==> config.mk <==
export PLATFORM = ihp-sg13g2
export DESIGN_NAME = fetch_unit
export DESIGN_NICKNAME = d
export VERILOG_FILES = /design/src/rtl/fetch_unit_pkg.sv /design/src/rtl/fetch_unit_return_stack.sv /design/src/rtl/fetch_unit.sv
export SDC_FILE = /design/constraint.sdc
export NUM_CORES = 1
export LEC_CHECK = 0
export BUFFER_PORTS_ARGS = -buffer_cell sg13g2_buf_2
export CAP_MARGIN = 20
export CORE_UTILIZATION = 25
export DETAILED_ROUTE_END_ITERATION = 8
export SYNTH_ARGS = -nofsm -noshare
export SYNTH_HDL_FRONTEND = slang
export SYNTH_SLANG_ARGS = --single-unit
==> constraint.sdc <==
create_clock -name clk -period 2.1 [get_ports clk]
set_clock_uncertainty 0.2 [all_clocks]
set_input_delay 0.21 -clock clk [delete_from_list [all_inputs] [get_ports clk]]
set_output_delay 0.21 -clock clk [all_outputs]
set_load 0.02 [all_outputs]
==> src/rtl/fetch_unit_pkg.sv <==
// Shared fetch definitions: next-PC select encodings and fetch FSM state codes,
// common to the fetch unit and the control unit.
package fetch_unit_pkg;

  localparam logic [1:0] PC_SEQ    = 2'b00;
  localparam logic [1:0] PC_BRANCH = 2'b01;
  localparam logic [1:0] PC_JUMP   = 2'b10;
  localparam logic [1:0] PC_RETURN = 2'b11;

  typedef enum logic [1:0] {
    FETCH_IDLE = 2'd0,
    FETCH_REQ  = 2'd1,
    FETCH_WAIT = 2'd2,
    FETCH_DONE = 2'd3
  } fetch_state_e;

  // Legacy-compatible constant form of the same state codes.
  localparam logic [1:0] ST_IDLE = 2'd0;
  localparam logic [1:0] ST_REQ  = 2'd1;
  localparam logic [1:0] ST_WAIT = 2'd2;
  localparam logic [1:0] ST_DONE = 2'd3;

  function automatic logic pc_src_pops(input logic [1:0] src);
    return src == PC_RETURN;
  endfunction

endpackage

==> src/rtl/fetch_unit_return_stack.sv <==
// Hardware return-address stack: push, pop, or replace-top when both are
// requested in the same cycle. Illegal pushes (full) and pops (empty) are ignored.
module return_stack #(
  parameter int DEPTH = 8,
  parameter int W     = 32
) (
  input  logic         clk,
  input  logic         reset,
  input  logic         push,
  input  logic         pop,
  input  logic [W-1:0] push_data,
  output logic [W-1:0] top,
  output logic         full,
  output logic         empty
);

  localparam int PW = $clog2(DEPTH);
  localparam logic [PW:0]   FULL_CNT = (PW + 1)'(DEPTH);
  localparam logic [PW-1:0] IDX_ONE  = PW'(1);

  logic [W-1:0]  r_mem [DEPTH];
  logic [PW:0]   r_count;
  logic [PW-1:0] w_top_idx;
  logic [PW-1:0] w_wr_idx;
  logic          w_do_pop;
  logic          w_do_push;

  // The count doubles as the write pointer; when full its low bits wrap to 0,
  // so top index = low bits - 1 still lands on the last entry.
  assign w_wr_idx  = r_count[PW-1:0];
  assign w_top_idx = r_count[PW-1:0] - IDX_ONE;

  assign empty = (r_count == '0);
  assign full  = (r_count == FULL_CNT);
  assign top   = r_mem[w_top_idx];

  assign w_do_pop  = pop & ~empty;
  assign w_do_push = push & (w_do_pop | ~full);

  always_ff @(posedge clk) begin
    if (reset) begin
      r_count <= '0;
    end else if (w_do_push && !w_do_pop) begin
      r_count <= r_count + 1'b1;
    end else if (w_do_pop && !w_do_push) begin
      r_count <= r_count - 1'b1;
    end
  end

  always_ff @(posedge clk) begin
    if (!reset && w_do_push) begin
      if (w_do_pop) begin
        r_mem[w_top_idx] <= push_data;
      end else begin
        r_mem[w_wr_idx] <= push_data;
      end
    end
  end

endmodule

==> src/rtl/fetch_unit.sv <==
// Instruction fetch responder: fetch_en/fetch_done handshake with the control
// unit, next-PC selection, single-word imem read and the return-address stack.
module fetch_unit
  import fetch_unit_pkg::*;
#(
  parameter int                ADDR_W    = 32,
  parameter int                INSTR_W   = 32,
  parameter int                RAS_DEPTH = 8,
  parameter logic [ADDR_W-1:0] RESET_PC  = '0
) (
  input  logic               clk,
  input  logic               reset,
  input  logic               fetch_en,
  output logic               fetch_done,
  input  logic [1:0]         pc_src,
  input  logic [ADDR_W-1:0]  branch_target,
  input  logic [ADDR_W-1:0]  jump_target,
  input  logic               stack_push,
  output logic               imem_req,
  output logic [ADDR_W-1:0]  imem_addr,
  input  logic               imem_rvalid,
  input  logic [INSTR_W-1:0] imem_rdata,
  output logic [INSTR_W-1:0] instr,
  output logic [ADDR_W-1:0]  pc,
  output logic               stack_overflow,
  output logic               stack_underflow,
  output logic [1:0]         dbg_state
);

  // Handshake: fetch_en is a level request sampled in IDLE; fetch_done stays
  // high (with instr/pc stable) until fetch_en drops, then the FSM returns to IDLE.

  logic [1:0]         r_state;
  logic               r_first;
  logic [ADDR_W-1:0]  r_pc;
  logic [INSTR_W-1:0] r_instr;
  logic               r_fetch_done;
  logic               r_imem_req;
  logic               r_ovf;
  logic               r_unf;

  logic               w_start;
  logic               w_op;
  logic               w_ret;
  logic               w_pop;
  logic               w_push;
  logic               w_ras_full;
  logic               w_ras_empty;
  logic [ADDR_W-1:0]  w_ras_top;
  logic [ADDR_W-1:0]  w_pc_inc;
  logic [ADDR_W-1:0]  w_next_pc;

  assign w_start  = (r_state == ST_IDLE) && fetch_en;
  assign w_op     = w_start && !r_first;
  assign w_ret    = w_op && pc_src_pops(pc_src);
  assign w_pop    = w_ret && !w_ras_empty;
  assign w_push   = w_op && stack_push && (w_pop || !w_ras_full);
  assign w_pc_inc = r_pc + ADDR_W'(1);

  always_comb begin
    w_next_pc = w_pc_inc;
    case (pc_src)
      PC_BRANCH: w_next_pc = branch_target;
      PC_JUMP:   w_next_pc = jump_target;
      PC_RETURN: w_next_pc = w_ras_empty ? w_pc_inc : w_ras_top;
      default:   w_next_pc = w_pc_inc;
    endcase
  end

  return_stack #(
    .DEPTH (RAS_DEPTH),
    .W     (ADDR_W)
  ) u_ras (
    .clk       (clk),
    .reset     (reset),
    .push      (w_push),
    .pop       (w_pop),
    .push_data (w_pc_inc),
    .top       (w_ras_top),
    .full      (w_ras_full),
    .empty     (w_ras_empty)
  );

  always_ff @(posedge clk) begin
    if (reset) begin
      r_state      <= ST_IDLE;
      r_first      <= 1'b1;
      r_pc         <= RESET_PC;
      r_instr      <= '0;
      r_fetch_done <= 1'b0;
      r_imem_req   <= 1'b0;
      r_ovf        <= 1'b0;
      r_unf        <= 1'b0;
    end else begin
      case (r_state)
        ST_IDLE: begin
          if (fetch_en) begin
            r_pc       <= r_first ? RESET_PC : w_next_pc;
            r_first    <= 1'b0;
            r_imem_req <= 1'b1;
            r_state    <= ST_REQ;
            if (w_ret && w_ras_empty) begin
              r_unf <= 1'b1;
            end
            if (w_op && stack_push && !w_pop && w_ras_full) begin
              r_ovf <= 1'b1;
            end
          end
        end
        ST_REQ: begin
          r_imem_req <= 1'b0;
          r_state    <= ST_WAIT;
        end
        ST_WAIT: begin
          if (imem_rvalid) begin
            r_instr      <= imem_rdata;
            r_fetch_done <= 1'b1;
            r_state      <= ST_DONE;
          end
        end
        ST_DONE: begin
          if (!fetch_en) begin
            r_fetch_done <= 1'b0;
            r_state      <= ST_IDLE;
          end
        end
        default: r_state <= ST_IDLE;
      endcase
    end
  end

  assign fetch_done      = r_fetch_done;
  assign imem_req        = r_imem_req;
  assign imem_addr       = r_imem_req ? r_pc : '0;
  assign instr           = r_instr;
  assign pc              = r_pc;
  assign stack_overflow  = r_ovf;
  assign stack_underflow = r_unf;
  assign dbg_state       = r_state;

endmodule

==> ihp-sg13g2_excerpts/config.mk <==
# Some lines of ihp-sg13g2/config.mk
# The design's config.mk overrides what is set with ?=.
export DONT_USE_CELLS += \
sg13g2_lgcp_1 \
sg13g2_sighold \
sg13g2_slgcp_1 \
sg13g2_dfrbp_2
export IO_PLACER_V ?= Metal2
export IO_PLACER_H ?= Metal3
export CORE_MARGIN ?= 17.5
export PLACE_DENSITY ?= 0.65
export MIN_ROUTING_LAYER    ?= Metal2
export MAX_ROUTING_LAYER    ?= Metal5
==> ihp-sg13g2_excerpts/tech.lef <==
# Some lines of ihp-sg13g2/lef/sg13g2_tech.lef
LAYER Metal2
  TYPE ROUTING ;
  DIRECTION VERTICAL ;
  PITCH 0.48 ;
  WIDTH 0.20 ;
END Metal2
LAYER Metal3
  TYPE ROUTING ;
  DIRECTION HORIZONTAL ;
  PITCH 0.42 ;
  WIDTH 0.20 ;
END Metal3
LAYER Metal4
  TYPE ROUTING ;
  DIRECTION VERTICAL ;
  PITCH 0.48 ;
  WIDTH 0.20 ;
END Metal4
LAYER Metal5
  TYPE ROUTING ;
  DIRECTION HORIZONTAL ;
  PITCH 0.42 ;
  WIDTH 0.20 ;
END Metal5
# Some lines of ihp-sg13g2/lef/sg13g2_stdcell.lef
SITE CoreSite
  CLASS CORE ;
  SIZE 0.48 BY 3.78 ;
END CoreSite
==> ihp-sg13g2_excerpts/setRC.tcl <==
# Some lines of ihp-sg13g2/setRC.tcl
# Resistance in kohm and capacitance in pF, per um of wire. Final timing uses extracted values instead.
set_layer_rc -layer Metal2 -resistance 2.53519E-03 -capacitance 1.69121E-04
set_layer_rc -layer Metal3 -resistance 1.54329E-03 -capacitance 1.82832E-04
set_layer_rc -layer Metal4 -resistance 6.31424E-04 -capacitance 1.66454E-04
set_layer_rc -layer Metal5 -resistance 6.84051E-04 -capacitance 8.57431E-05
set_wire_rc -signal -resistance 2.07259E-03 -capacitance 1.73072E-04
set_wire_rc -clock -resistance 2.48603E-03 -capacitance 1.44812E-04
==> ihp-sg13g2_excerpts/cells.lib <==
/* Parts of the Liberty data used for synthesis and timing (excerpt, values as in the source). It
   holds, for a selection of cell families, the type with the most total area after synthesis of the
   first run. Some cells of the worst setup path after layout of the first run are included. Some of
   that path's arcs have their delay table, with only the index points near the path's slews and
   loads. Where several tables fit an arc's edges, the slowest sets its delay; tables that set no
   delay on this path are left out. Everything else is left out. */
/* ihp-sg13g2/lib/sg13g2_stdcell_typ_1p20V_25C.lib */
library (sg13g2_stdcell_typ_1p20V_25C) {
  delay_model : table_lookup;
  capacitive_load_unit (1,pf);
  leakage_power_unit : "1pW";
  time_unit : "1ns";
  voltage_unit : "1V";
  nom_temperature : 25;
  nom_voltage : 1.2;
  operating_conditions (sg13g2_stdcell_typ_1p20V_25C) {
    process : 1;
    temperature : 25;
    voltage : 1.2;
  }
  lu_table_template (TIMING_DELAY_7x7ds1) {
    variable_1 : input_net_transition;
    variable_2 : total_output_net_capacitance;
  }
  cell (sg13g2_a21oi_1) {
    area : 9.072;
    pin (Y) {
      direction : "output";
      function : "!((A1*A2)+B1)";
      max_capacitance : 0.3;
      timing () {
        related_pin : "A1";
        timing_sense : negative_unate;
        timing_type : combinational;
        cell_rise (TIMING_DELAY_7x7ds1) {
          index_1 ("0.0966, 0.174");
          index_2 ("0.001, 0.0234, 0.039");
          values ( \
            "0.0726478, 0.211162, 0.301619", \
            "0.0867366, 0.238452, 0.33006" \
          );
        }
      }
      timing () {
        related_pin : "B1";
        timing_sense : negative_unate;
        timing_type : combinational;
        when : "(A1 * !A2)";
        cell_rise (TIMING_DELAY_7x7ds1) {
          index_1 ("0.0186, 0.0966");
          index_2 ("0.001, 0.0234, 0.039");
          values ( \
            "0.0442518, 0.177882, 0.26846", \
            "0.0714742, 0.213119, 0.303945" \
          );
        }
      }
    }
    pin (A1) {
      direction : "input";
      capacitance : 0.00301392;
    }
    pin (A2) {
      direction : "input";
      capacitance : 0.00304949;
    }
    pin (B1) {
      direction : "input";
      capacitance : 0.00287829;
    }
  }
  cell (sg13g2_and2_1) {
    area : 9.072;
    pin (X) {
      direction : "output";
      function : "(A*B)";
      max_capacitance : 0.3;
      timing () {
        related_pin : "B";
        timing_sense : positive_unate;
        timing_type : combinational;
        cell_rise (TIMING_DELAY_7x7ds1) {
          index_1 ("0.0966, 0.174, 0.3294");
          index_2 ("0.001, 0.0234, 0.039");
          values ( \
            "0.101782, 0.171414, 0.21506", \
            "0.12286, 0.19369, 0.237393", \
            "0.153264, 0.226618, 0.270243" \
          );
        }
      }
    }
    pin (A) {
      direction : "input";
      capacitance : 0.00254256;
    }
    pin (B) {
      direction : "input";
      capacitance : 0.00253612;
    }
  }
  cell (sg13g2_buf_1) {
    area : 7.2576;
    pin (X) {
      direction : "output";
      function : "A";
      max_capacitance : 0.3;
      timing () {
        related_pin : "A";
        timing_sense : positive_unate;
        timing_type : combinational;
        cell_rise (TIMING_DELAY_7x7ds1) {
          index_1 ("0.0966, 0.174, 0.3294, 0.6408");
          index_2 ("0.0234, 0.039, 0.0648, 0.108");
          values ( \
            "0.149228, 0.192875, 0.26469, 0.385024", \
            "0.170779, 0.214343, 0.286279, 0.406452", \
            "0.202704, 0.246186, 0.317797, 0.437829", \
            "0.249008, 0.292117, 0.363637, 0.483223" \
          );
        }
      }
    }
    pin (A) {
      direction : "input";
      capacitance : 0.00226339;
    }
  }
  cell (sg13g2_dfrbpq_1) {
    area : 48.9888;
    cell_leakage_power : 510.516;
    pin (Q) {
      direction : "output";
      function : "IQ";
      max_capacitance : 0.3;
      timing () {
        related_pin : "CLK";
        timing_sense : non_unate;
        timing_type : rising_edge;
        cell_rise (TIMING_DELAY_7x7ds1) {
          index_1 ("0.0186, 0.0966");
          index_2 ("0.039, 0.0648, 0.108");
          values ( \
            "0.264872, 0.336742, 0.456284", \
            "0.303134, 0.374646, 0.494267" \
          );
        }
      }
    }
    pin (CLK) {
      direction : "input";
      capacitance : 0.00276968;
    }
    pin (D) {
      direction : "input";
      capacitance : 0.00141962;
    }
    pin (RESET_B) {
      direction : "input";
      capacitance : 0.00508666;
    }
    ff (IQ,IQN) {
      clear : "RESET_B'";
      clocked_on : "CLK";
      next_state : "D";
    }
  }
  cell (sg13g2_mux4_1) {
    area : 38.1024;
    cell_leakage_power : 464.975;
    pin (X) {
      direction : "output";
      function : "(A0*(!S0*!S1))+(A1*(S0*!S1))+(A2*(!S0*S1))+(A3*(S0*S1))";
      max_capacitance : 0.3;
    }
    pin (A0) {
      direction : "input";
      capacitance : 0.0027824;
    }
    pin (A1) {
      direction : "input";
      capacitance : 0.00275974;
    }
    pin (A2) {
      direction : "input";
      capacitance : 0.00278105;
    }
    pin (A3) {
      direction : "input";
      capacitance : 0.00284281;
    }
    pin (S0) {
      direction : "input";
      capacitance : 0.00824878;
    }
    pin (S1) {
      direction : "input";
      capacitance : 0.00501805;
    }
  }
  cell (sg13g2_nand2_1) {
    area : 7.2576;
    cell_leakage_power : 81.2456;
    pin (Y) {
      direction : "output";
      function : "!(A*B)";
      max_capacitance : 0.3;
    }
    pin (A) {
      direction : "input";
      capacitance : 0.00288593;
    }
    pin (B) {
      direction : "input";
      capacitance : 0.00297812;
    }
  }
  cell (sg13g2_nand3_1) {
    area : 9.072;
    pin (Y) {
      direction : "output";
      function : "!(A*B*C)";
      max_capacitance : 0.3;
      timing () {
        related_pin : "C";
        timing_sense : negative_unate;
        timing_type : combinational;
        cell_fall (TIMING_DELAY_7x7ds1) {
          index_1 ("0.0186, 0.0966, 0.174");
          index_2 ("0.001, 0.0234");
          values ( \
            "0.0571511, 0.192513", \
            "0.0828929, 0.223763", \
            "0.099889, 0.250183" \
          );
        }
      }
    }
    pin (A) {
      direction : "input";
      capacitance : 0.00287977;
    }
    pin (B) {
      direction : "input";
      capacitance : 0.00300949;
    }
    pin (C) {
      direction : "input";
      capacitance : 0.00297917;
    }
  }
  cell (sg13g2_nor2_1) {
    area : 7.2576;
    pin (Y) {
      direction : "output";
      function : "!(A+B)";
      max_capacitance : 0.3;
      timing () {
        related_pin : "B";
        timing_sense : negative_unate;
        timing_type : combinational;
        cell_fall (TIMING_DELAY_7x7ds1) {
          index_1 ("0.0966, 0.174, 0.3294");
          index_2 ("0.001, 0.0234");
          values ( \
            "0.0431965, 0.119781", \
            "0.0545436, 0.154157", \
            "0.0688692, 0.205559" \
          );
        }
      }
    }
    pin (A) {
      direction : "input";
      capacitance : 0.00304068;
    }
    pin (B) {
      direction : "input";
      capacitance : 0.00291906;
    }
  }
}
# Yosys cells after proc, flatten, opt, wreduce, memory -nomap -nowiden
# Memory sizes are Yosys's and may differ from the RTL's.
# Cells that the tools add are included.
totals:
  regBits: 75
  output_inout_bits: 102
  ram_bits: 256
  inputBits: 103
  word_cells: 86
  mem_count: 1
memory_table:
  columns: ["memory", "depth", "word_bits", "read_ports", "rd_clocked_by_memory_dff", "wr", "line", "source"]
  rows:
  - ["u_ras.r_mem", 8, 32, 1, 0, 1, "fetch_unit_return_stack.sv:21", "logic [W-1:0] r_mem [DEPTH];"]
op_classes:
  reduce_logical: 33
  bitwise_logic: 5
  mux: 24
  add_sub_neg: 4
  n_eq_ne: 10
op_table:
  columns: ["operator", "n"]
  rows:
  - ["32-bit two-way mux", 4]
  - ["32-bit case mux with 3 select lines", 1]
  - ["32-bit by 1-bit adder with 32-bit output (second input constant)", 1]
  - ["32-bit OR reduction", 1]
  - ["1-bit logical AND", 12]
  - ["3-bit AND reduction", 4]
  - ["1-bit two-way mux", 10]
  - ["2-bit == test (second input constant)", 4]
  - ["4-bit two-way mux", 2]
  - ["2-bit case mux with 4 select lines", 1]
  - ["1-bit zero test", 7]
  - ["2-bit two-way mux", 3]
  - ["2-bit inequality test (second input constant)", 3]
  - ["2-bit AND reduction", 3]
  - ["2-bit nonzero test", 3]
  - ["4-bit by 1-bit adder with 4-bit output (second input constant)", 1]
  - ["2-bit by 1-bit == test with 1-bit output (second input constant)", 2]
  - ["4-bit == test (second input constant)", 1]
  - ["4-bit zero test", 1]
  - ["1-bit case mux with 2 select lines", 2]
  - ["4-bit by 1-bit subtractor with 4-bit output (second input constant)", 1]
  - ["3-bit two-way mux", 1]
  - ["3-bit by 1-bit subtractor with 3-bit output (second input constant)", 1]
  - ["1-bit AND", 2]
  - ["4 further kinds", 5]

# Logic depth before layout (Yosys ltp)
# Gate-level depths: netlist of the first run.
logic_depth:
  word_depth: 13
  ltp_mapped: 10
  ltp_nobuf: 6

# Cells and area by module
# From an unflattened synthesis of the first run, not the netlist that was laid out.
unflattened:
  hier_cells: 1451
  area_unflattened_um2: 31121.0
modules_own_cells:
  columns: ["module", "seq_area_each_um2", "area_per_inst_um2", "instances", "cells_per_inst"]
  rows:
  - ["return_stack", 12737.1, 21876.2, 1, 762]
  - ["fetch_unit", 3478.2, 9244.8, 1, 689]

# Least setup slack after synthesis of the first run
# Ideal clock, no wire load.
synth_path:
  path_type: "register -> register"
  start: "register r_pc[11] (netlist: pc[11])"
  end: "register r_pc[31] (netlist: pc[31])"
  synth_period_minus_slack_ns: 1.824
  n_path_buf: 3
  slack_ns: 0.276
  t_required_ns: 1.781
  arrival_time_ns: 1.505
  setup_ns: 0.119
  path_stages_with_launch: 10
  path_cell_list: "dfrbpq_1 buf_16 nand4_1 or4_2 buf_4 nor4_1 xnor2_1 buf_2 o21ai_1 a21o_1"
synth_between:
  elab_chain_len: 4
synth_rtl:
  columns: ["element", "line", "source"]
  rows:
  - ["start: declaration", "fetch_unit.sv:35", "logic [ADDR_W-1:0] r_pc;"]
  - ["start signal: assignment", "fetch_unit.sv:98", "r_pc <= r_first ? RESET_PC : w_next_pc;"]
  - ["32-bit by 1-bit adder with 32-bit output *", "fetch_unit.sv:58", "assign w_pc_inc = r_pc + ADDR_W'(1);"]
  - ["32-bit two-way mux", "fetch_unit.sv:65", "PC_RETURN: w_next_pc = w_ras_empty ? w_pc_inc : w_ras_top;"]
  - ["32-bit case mux with 3 select lines *", "fetch_unit.sv:62", "case (pc_src)"]
  - ["32-bit two-way mux *", "fetch_unit.sv:98", null]
# Mark *: on every way between the ends. The rest lies on a longest branch, timed or not.
# A chain may end at the register's enable or synchronous reset.

# Final worst setup path of the first run
layout_path:
  start: "register u_ras.r_count[1]"
  end: "memory u_ras.r_mem[7][25]"
layout_between:
  elab_chain_len: 11
  word_cells_on_any_way: 23
  classes_between: "add/sub (1); eq/ne (1); mux (8); bitwise (5); reduce/logical (8)"
layout_rtl:
  columns: ["element", "line", "source"]
  rows:
  - ["start: declaration", "fetch_unit_return_stack.sv:22", "logic [PW:0] r_count;"]
  - ["start signal: assignment", "fetch_unit_return_stack.sv:44", "r_count <= r_count + 1'b1;"]
  - ["start signal: assignment", "fetch_unit_return_stack.sv:46", "r_count <= r_count - 1'b1;"]
  - ["4-bit zero test", "fetch_unit_return_stack.sv:33", "assign empty = (r_count == '0);"]
  - ["1-bit zero test", "fetch_unit.sv:56", "assign w_pop = w_ret && !w_ras_empty;"]
  - ["1-bit logical AND", "fetch_unit.sv:56", null]
  - ["1-bit AND / 1-bit logical OR (equally long branches)", "fetch_unit_return_stack.sv:37, fetch_unit.sv:57", null]
  - ["1-bit OR / 1-bit logical AND (equally long branches)", "fetch_unit_return_stack.sv:38, fetch_unit.sv:57", null]
  - ["1-bit AND", "fetch_unit_return_stack.sv:38", "assign w_do_push = push & (w_do_pop | ~full);"]
  - ["1-bit logical AND", "fetch_unit_return_stack.sv:51", "if (!reset && w_do_push) begin"]
  - ["1-bit two-way mux", "fetch_unit_return_stack.sv:51", null]
  - ["1-bit two-way mux (not written as such)", "fetch_unit_return_stack.sv:55", "r_mem[w_wr_idx] <= push_data;"]
  - ["32-bit OR reduction (no source line)", null, null]
  - ["3-bit two-way mux (no source line) / 1-bit two-way mux (equally long branches)", null, null]
  - ["end: declaration", "fetch_unit_return_stack.sv:21", null]
# Parallel ways exist; a longest one is shown, timed or not.

# Use of the excerpt's cells after synthesis of the first run
synth_cells_by_type:
  columns: ["lib_cell", "n", "total_area_um2"]
  rows:
  - ["dfrbpq_1", 331, 16215.3]
  - ["mux4_1", 62, 2362.3]
  - ["nand2_1", 318, 2307.9]
  - ["a21oi_1", 131, 1188.4]
  - ["buf_1", 113, 820.1]
  - ["nor2_1", 106, 769.3]
  - ["and2_1", 41, 372.0]
  - ["nand3_1", 25, 226.8]
  - ["types not in the excerpt (30)", 549, 5846.5]
  - ["all cells", 1676, 30108.6]

# Slew, load and delay along the final worst setup path of the first run
# Loads are pin plus wire capacitance. Wire resistance can move a delay away from a plain table lookup.
layout_path_start:
  path_type: "register -> register"
  launch_clk_at_ns: 0.2732
layout_path_arcs:
  columns: ["lib_cell", "arc", "edge_in_out", "wire_delay_in_ns", "input_slew_ns", "fanout", "load_pF", "cell_delay_ns", "out_arrival_ns"]
  rows:
  - ["dfrbpq_1", "CLK to Q", "rise to rise", 0.0000, 0.0244, 8, 0.0462, 0.2870, 0.5601]
  - ["buf_1", "A to X", "rise to rise", 0.0003, 0.1921, 8, 0.0506, 0.2498, 0.8103]
  - ["and2_1", "B to X", "rise to rise", 0.0005, 0.2110, 3, 0.0159, 0.1774, 0.9882]
  - ["nand3_1", "C to Y", "rise to fall", 0.0002, 0.0775, 3, 0.0117, 0.1435, 1.1318]
  - ["a21oi_1", "A1 to Y", "fall to rise", 0.0000, 0.1375, 2, 0.0144, 0.1669, 1.2987]
  - ["buf_1", "A to X", "rise to rise", 0.0001, 0.1438, 7, 0.0436, 0.2181, 1.5170]
  - ["buf_1", "A to X", "rise to rise", 0.0014, 0.1829, 8, 0.0458, 0.2346, 1.7530]
  - ["nor2_1", "B to Y", "rise to fall", 0.0009, 0.1919, 1, 0.0031, 0.0660, 1.8198]
  - ["a21oi_1", "B1 to Y", "fall to rise", 0.0000, 0.0466, 1, 0.0049, 0.0778, 1.8977]
layout_path_end:
  arrival_time_ns: 1.8977
  t_required_ns: 2.0404
  slack_ns: 0.1427

==> run summary, run 1 <==
Iteration-0 DRC Markers: 822
clock buffer depth: 3
Mapped Cells: 1676
detailed-route DRC error count: 0
GP Congestion: 0.597
drt wl/cell: 31.2 µm
Crit path top cell by count: buf_1
sequential share of the synthesized area: 0.539
Placed Instances: 2304
area share of the largest cell type after synthesis: 0.539
maxcap violations: 0
Worst path slowest cell: dfrbpq_1
Max transition margin: 0.815
first-pass GRT wire length: 111000 µm
final wirelength: 75000 µm
FP Rows: 91
Chip Height: 382 µm
WP buf/inv: 3
Port Buffer Count: 204
post-route insts no fill: 2401
Die ar.: 146000 µm²
final period utilization: 0.932
status: finished clean
H-Tree Level Count: 3
Initial Utilization: 0.253
I/O Pins: 205
DR pass1 iterations: 5
total gr overflow: 0
Mean Syn Cell Area: 18.0 µm²
max-fanout violation count: 0
fillers: 7736
GRT Util Overall: 0.0653
initial antenna violation count: 0
Yosys top cell by area: dfrbpq_1
detailed placement HPWL: 58900 µm
Total Power: 15.4 mW
RSZ-0062 raised after global routing: no
YS warnings: 1
CP endpoint kind: register
Synth top cells by count: 331 x dfrbpq_1, 318 x nand2_1, 252 x o21ai_1
CTS root buf: buf_16
final setup margin: 0.143 ns
count of different cell masters after synthesis: 38
kind of cell adding the most delay to the critical path: buffers and inverters
total clock sinks: 331
worst-margin pin slew: 0.465 ns
PwrDens: 404 nW/µm²
TritonCTS clock tree: built
Worst VDD drop: 11600 µV
FF+latch count, synth: 331
worst hold slack: 0.0512 ns
Worst Path Arrival: 1.90 ns
Final Slew Violations: 0
ys flop type: dfrbpq_1
CP max stage delay: 0.29 ns
Clock Latency Late Sink: 0.28 ns
number of tapcells: 0
crit-path cells: buf_1, and2_1, nand3_1, a21oi_1, buf_1, buf_1, nor2_1, a21oi_1
Leak Pwr: 5270 nW
antenna-violating nets left: 0
top post-synthesis cells by area: dfrbpq_1 54%, mux4_1 7.8%, nand2_1 7.7%
clk slew on worst S/H paths: 0.02 ns
pre-CTS setup slack: 0.0486 ns
Design Area, Final: 38200 µm²
via count: 14300
largest net degree at the start of global routing: 9
die width: 382 µm
area delta synth->final: 26.8%
layout cell share with drive strength beyond 1: 0.135
Peak Freq: 511 MHz
Hold Path Class: input pin to register
worst path required time: 2.04 ns
final count of negative-setup-slack endpoints: 0
vias per cell: 5.96
count of final hold-check violations: 0
antenna cell count: 0
WS Path Type: register to register
placed instance area: 34900 µm²
Core Region: 119000 µm²
Final Util: 0.320
Final TNS setup: 0 ns
nets: 2499
nature of the critical path startpoint: register
Period minus WS final: 1.96 ns
cts bufs inserted: 51
vias in the first global route: 14500
CP Max Fanout: 8
Netlist Area Pre-Place: 30100 µm²
cell with the most instances after synthesis: dfrbpq_1
-- cell usage in the layout, fill, tap and decap left out, types with 58 or more instances in the layout --
master,synthesis,final
a21oi_1,131,131
buf_1,113,211
buf_16,1,58
buf_2,34,241
dfrbpq_1,331,331
mux4_1,62,62
nand2_1,318,317
nor2_1,106,106
o21ai_1,252,252
tiehi,1,331
-- per-layer routing --
layer	share of wire	vias to the layer above	routed length (µm)	global-route usage
Metal1	-	7240	-	-
Metal2	0.50	6709	37200	0.155
Metal3	0.46	349	34800	0.108
Metal4	0.038	5	2880	0.00149
Metal5	0.00061	-	46	0
-- sequential cells by signal (all words and copies together), names as in the netlist --
| name | flops |
|---|---|
| dbg_state | 2 |
| fetch_done | 1 |
| r_first | 1 |
| u_ras.r_mem | 256 |
| instr | 32 |
| stack_underflow | 1 |
| pc | 32 |
| u_ras.r_count | 4 |
| imem_req | 1 |
| stack_overflow | 1 |
-- where the power goes --
| group | switching, mW | total [mW] | internal, mW |
|---|---|---|---|
| registers | 0.0519 | 8.74 | 8.69 |
| logic | 0.424 | 0.690 | 0.265 |
| clock network | 1.99 | 6.01 | 4.01 |
-- path summary, 6_finish.rpt --
path                           start                  to  slack (ns)  cells after the start
setup reg to reg    u_ras.r_count[1]  u_ras.r_mem[7][25]        0.14                      8
setup / recovery    u_ras.r_count[1]  u_ras.r_mem[7][25]        0.14                      8
hold reg to reg   u_ras.r_mem[2][19]  u_ras.r_mem[2][19]        0.08                      2
hold / removal       jump_target[24]              pc[24]        0.05                      5
-- worst min-delay path: stages --
cell	delay [ns]
buf_2	0.06
nor2b_1	0.05
nor4_1	0.08
nand2_1	0.05
o21ai_1	0.04
-- what timing repair did --
item,in CTS,in global routing
resized for setup,0,2
hold endpoints to repair,34,0
setup endpoints to repair,0,52
setup buffers,0,4
hold buffers,35,0
-- logic make-up (layout without fill, tap and decap cells) --
group / count (synthesis) / after routing / share of synthesized area
buffers and inverters: 188 / 583 / 0.0528
xor gates and xnor gates: 39 / 39 / 0.0188
other: 1 / 331 / 0.000241
DFF: 331 / 331 / 0.539
AOI/OAI and AO/OA: 448 / 448 / 0.142
muxes: 86 / 86 / 0.0929
and+or+nand+nor: 583 / 583 / 0.155
-- area by class of cell --
type,instances,area (µm²),share of cell area
flip-flops and latches,331,16200,0.425
tie cells,331,2400,0.0629
multi-input cells,1156,12300,0.322
repair buffers,500,4490,0.118
inverters,25,136,0.00356
clock buffers,58,2630,0.0689
No activity file was read; power rests on OpenSTA's default activity.
==> run 2, diff against run 1 <==
--- a/config.mk
+++ b/config.mk
@@ -9,6 +9,7 @@
 export CAP_MARGIN = 20
 export CORE_UTILIZATION = 25
 export DETAILED_ROUTE_END_ITERATION = 8
+export PLACE_DENSITY = 0.49
 export SYNTH_ARGS = -nofsm -noshare
 export SYNTH_HDL_FRONTEND = slang
 export SYNTH_SLANG_ARGS = --single-unit
==> constraint.sdc (replaced) <==
create_clock -name clk -period 1.9 [get_ports clk]
set_clock_uncertainty 0.2 [all_clocks]
set_input_delay 0.19 -clock clk [delete_from_list [all_inputs] [get_ports clk]]
set_output_delay 0.19 -clock clk [all_outputs]
set_load 0.005 [all_outputs]
==> run summary, run 2 (synthesis results as in run 1) <==
die width: 382 µm
Metal3 wire len: 35800 µm
worst path required time: 1.85 ns
detailed placement HPWL: 59600 µm
H-Tree Level Count: 3
CP Max Fanout: 8
RSZ-0062 raised after global routing: no
WS Path Type: input pin to register
PwrDens: 442 nW/µm²
Peak Freq: 545 MHz
Final TNS setup: 0 ns
DR WL Metal4: 1750 µm
clock buffer depth: 3
layout cell share with drive strength beyond 1: 0.152
Period minus WS final: 1.84 ns
Final Slew Violations: 0
Worst Path Arrival: 1.79 ns
CTS root buf: buf_16
placed instance area: 35300 µm²
r2r worst-path depth: 6
antenna-violating nets left: 0
reg2reg end: pc[5]
register-to-register setup slack: 0.10 ns
I/O Pins: 205
Largest register FFs: 256
Worst VDD drop: 10200 µV
detailed-route DRC error count: 0
vias in the first global route: 14600
area delta synth->final: 28.2%
Initial Utilization: 0.253
final wirelength: 75500 µm
CP endpoint kind: register
min-delay src: jump_target[27]
GP Congestion: 0.582
commonest non-fill, non-tap cell in the layout: tiehi
Clock Latency Late Sink: 0.28 ns
maxcap violations: 0
via count: 14000
Chip Height: 382 µm
Reg with most FFs: u_ras.r_mem
Placed Instances: 2317
worst-margin pin slew: 0.418 ns
Iteration-0 DRC Markers: 693
vias per cell: 5.80
antenna cell count: 0
most frequent cells in the layout: 331 x tiehi, 328 x dfrbpq_1, 318 x nand2_1
final count of negative-setup-slack endpoints: 0
WHS Path Cells: 5
GRT Util Overall: 0.0660
nets: 2514
first-pass GRT wire length: 112000 µm
Leak Pwr: 5250 nW
Max transition margin: 0.833
status: finished clean
Core Region: 119000 µm²
Design Area, Final: 38600 µm²
number of tapcells: 0
total gr overflow: 0
Port Buffer Count: 204
cts bufs inserted: 51
Metal2 Routed Length: 37900 µm
Final Util: 0.324
fillers: 7757
largest net degree at the start of global routing: 9
Critical Path Start: fetch_en
Hold Path Class: input pin to register
nature of the critical path startpoint: input pin
RR Startpoint: u_ras.r_count[1]
max-fanout violation count: 0
Worst Hold Path EP: pc[27]
DR pass1 iterations: 5
FP Rows: 91
count of final hold-check violations: 0
total clock sinks: 331
final period utilization: 0.967
clk slew on worst S/H paths: 0.02 ns
drt wl/cell: 31.3 µm
post-route insts no fill: 2416
TritonCTS clock tree: built
Die ar.: 146000 µm²
initial antenna violation count: 0
[run 2: cell count changes in the layout (fill, tap and decap cells not counted), moves of 3 or more]
cell      previous run  this run
buf_4               12        29
buf_8                1        12
buf_1              211       186
buf_2              241       253
dfrbpq_1           331       328
dfrbpq_2             0         3
[run 2: area by class of cell]
class,count,area [µm²],area share
clock buffers,58,2630,0.0681
inverters,25,136,0.00352
multi-input cells,1156,12300,0.319
flip-flops and latches,331,16200,0.420
tie cells,331,2400,0.0622
repair buffers,515,4920,0.127
[run 2: timing repair]
item                                    4_1_cts  5_1_grt
endpoints found under the setup margin        4      164
gates resized for setup                       2       16
hold buffers                                 35        0
pin swaps                                     0        7
hold endpoints to repair                     36        0
setup buffers                                 0        6
[run 2: how the worst max path moves through the flow]
stage	endpoint	slack (ns)	cells past startpoint
after floorplan	pc[31]	0.14	9
after global placement	u_ras.r_mem[5][26]	-0.004	7
after detailed placement	u_ras.r_mem[5][21]	-0.005	7
after CTS	u_ras.r_mem[5][21]	0.03	7
after global routing	u_ras.r_mem[0][24]	0.0002	10
final	pc[14]	0.06	8
[run 2: worst max-delay path: stages]
cell and delay (ns):
buf_2 0.07, dlygate4sd3_1 0.40, nand2b_1 0.11, nor4_1 0.17, buf_1 0.15, buf_1 0.20, buf_1 0.30, a21o_1 0.19
[run 2: per-layer routing]
layer,global-route usage,vias up,share of wire
Metal2,0.153,6528,0.50
Metal1,-,7260,-
Metal4,0.00126,4,0.023
Metal3,0.113,209,0.47
Metal5,0,-,0.00023
[run 2: power breakdown]
group / internal, mW / switching [mW]
clock network: 4.43 / 2.22
registers: 9.60 / 0.0479
logic: 0.306 / 0.438
[run 2: metrics by stage]
step / power (mW) / setup WS (ns) / hold WS, ns
floorplan: 10.1 / 0.140 / 0.0604
global placement: 10.4 / -0.00426 / 0.0707
detailed placement: 10.4 / -0.00493 / 0.0754
CTS: 17.1 / 0.0275 / 0.0156
global route: 17.5 / 0.000177 / 0.0326
finish: 17.1 / 0.0635 / 0.0489
==> run 3, diff against run 2 <==
--- a/config.mk
+++ b/config.mk
@@ -7,9 +7,9 @@
 export LEC_CHECK = 0
 export BUFFER_PORTS_ARGS = -buffer_cell sg13g2_buf_2
 export CAP_MARGIN = 20
-export CORE_UTILIZATION = 25
+export CORE_UTILIZATION = 45
 export DETAILED_ROUTE_END_ITERATION = 8
-export PLACE_DENSITY = 0.49
+export PLACE_DENSITY = 0.74
 export SYNTH_ARGS = -nofsm -noshare
 export SYNTH_HDL_FRONTEND = slang
 export SYNTH_SLANG_ARGS = --single-unit
==> run summary, run 3 (synthesis results as in run 1) <==
Metal3 wire len: 31800 µm
GRT Util Overall: 0.106
vias in the first global route: 14700
most frequent cells in the layout: 331 x dfrbpq_1, 331 x tiehi, 318 x nand2_1
drt wl/cell: 29.3 µm
TritonCTS clock tree: built
WS Path Type: register to register
CP Max Fanout: 8
count of final hold-check violations: 0
Iteration-0 DRC Markers: 1005
total clock sinks: 331
Clock Latency Late Sink: 0.33 ns
Die ar.: 86200 µm²
GP Congestion: 0.509
H-Tree Level Count: 3
total gr overflow: 0
Max transition margin: 0.823
Period minus WS final: 1.83 ns
initial antenna violation count: 0
maxcap violations: 0
worst path required time: 1.90 ns
Hold Path Class: input pin to register
DR pass1 iterations: 5
antenna-violating nets left: 0
CP endpoint kind: register
area delta synth->final: 28.6%
Port Buffer Count: 204
CP max stage delay: 0.31 ns
crit-path cells: nand4_1, buf_4, or4_2, nor3_1, xnor2_1, buf_1, nor2_1, a21o_1
FP Rows: 68
clock buffer depth: 3
Initial Utilization: 0.454
die width: 294 µm
Chip Height: 294 µm
antenna cell count: 0
detailed-route DRC error count: 0
worst-margin pin slew: 0.443 ns
vias per cell: 6.08
status: finished clean
I/O Pins: 205
Peak Freq: 546 MHz
final count of negative-setup-slack endpoints: 0
Metal2 Routed Length: 35200 µm
Final Slew Violations: 0
largest net degree at the start of global routing: 9
via count: 14700
Leak Pwr: 2010 nW
Worst Path Arrival: 1.84 ns
first-pass GRT wire length: 107000 µm
Placed Instances: 2302
post-route insts no fill: 2426
pre-CTS setup slack: -0.0226 ns
number of tapcells: 0
PwrDens: 428 nW/µm²
nature of the critical path startpoint: register
CTS root buf: buf_8
final period utilization: 0.965
clk slew on worst S/H paths: 0.03 ns
Reg with most FFs: u_ras.r_mem
detailed placement HPWL: 53700 µm
DR WL Metal4: 3900 µm
cts bufs inserted: 51
final wirelength: 71000 µm
placed instance area: 35200 µm²
Worst VDD drop: 9810 µV
Worst path slowest cell: or4_2
layout cell share with drive strength beyond 1: 0.148
nets: 2524
Core Region: 66400 µm²
Design Area, Final: 38700 µm²
Largest register FFs: 256
final setup margin: 0.0673 ns
RSZ-0062 raised after global routing: no
max-fanout violation count: 0
-- run 3: changes by cell type in the layout (fill, tap and decap cells not counted), sizes merged --
cell	delta
buf	-16
dlygate4sd3	+26
-- run 3: worst paths after layout --
check             slack [ns]            endpoint          startpoint  depth (start not counted)
setup / recovery        0.07  u_ras.r_mem[3][30]               pc[0]                          8
hold / removal          0.03              pc[22]   branch_target[22]                          4
setup reg to reg        0.07  u_ras.r_mem[3][30]               pc[0]                          8
hold reg to reg         0.08  u_ras.r_mem[3][10]  u_ras.r_mem[3][10]                          2
-- run 3: power by group --
part	total, mW	switching [mW]	internal (mW)
sequential	9.65	0.0533	9.60
combinational	0.760	0.432	0.329
clock	6.17	2.09	4.07
-- run 3: timing repair --
item | CTS | global route
hold endpoints to repair | 51 | 0
setup buffers | 1 | 4
hold buffers | 61 | 0
endpoints found under the setup margin | 26 | 127
pin swaps | 1 | 4
resized for setup | 0 | 11
-- run 3: final cells by class --
cell class,count,area [µm²]
multi-input cells,1156,12300
repair buffers,525,5230
clock buffers,58,2430
fillers,3275,27700
inverters,25,136
tie cells,331,2400
flip-flops and latches,331,16200
-- run 3: routing by layer --
layer   global-route usage  vias to the layer above  share of wire
Metal5                   0                        -         0.0011
Metal4             0.00655                       10          0.055
Metal3               0.168                      546           0.45
Metal2               0.257                     6896           0.50
Metal1                   -                     7296              -
-- run 3: per-stage QoR --
step,hold WS [ns],util,TNS [ns],total power [mW]
3_3_place_gp,0.0698,0.530,-0.00991,10.4
5_1_grt,0.00868,0.583,0,16.9
6_report,0.0266,0.583,0,16.6
2_1_floorplan,0.0604,-,0,10.1
3_5_place_dp,0.0749,0.530,-0.144,10.4
4_1_cts,0.000571,0.582,0,16.5
-- run 3: worst max-delay path: cells and delay by family, from the launching register on --
kind                   cells  cell delay, ns
flip-flops                 1            0.22
AND/OR/NAND/NOR            4            0.67
XOR/XNOR                   1            0.17
AO/OA/AOI/OAI              1            0.11
buffers and inverters      2            0.34
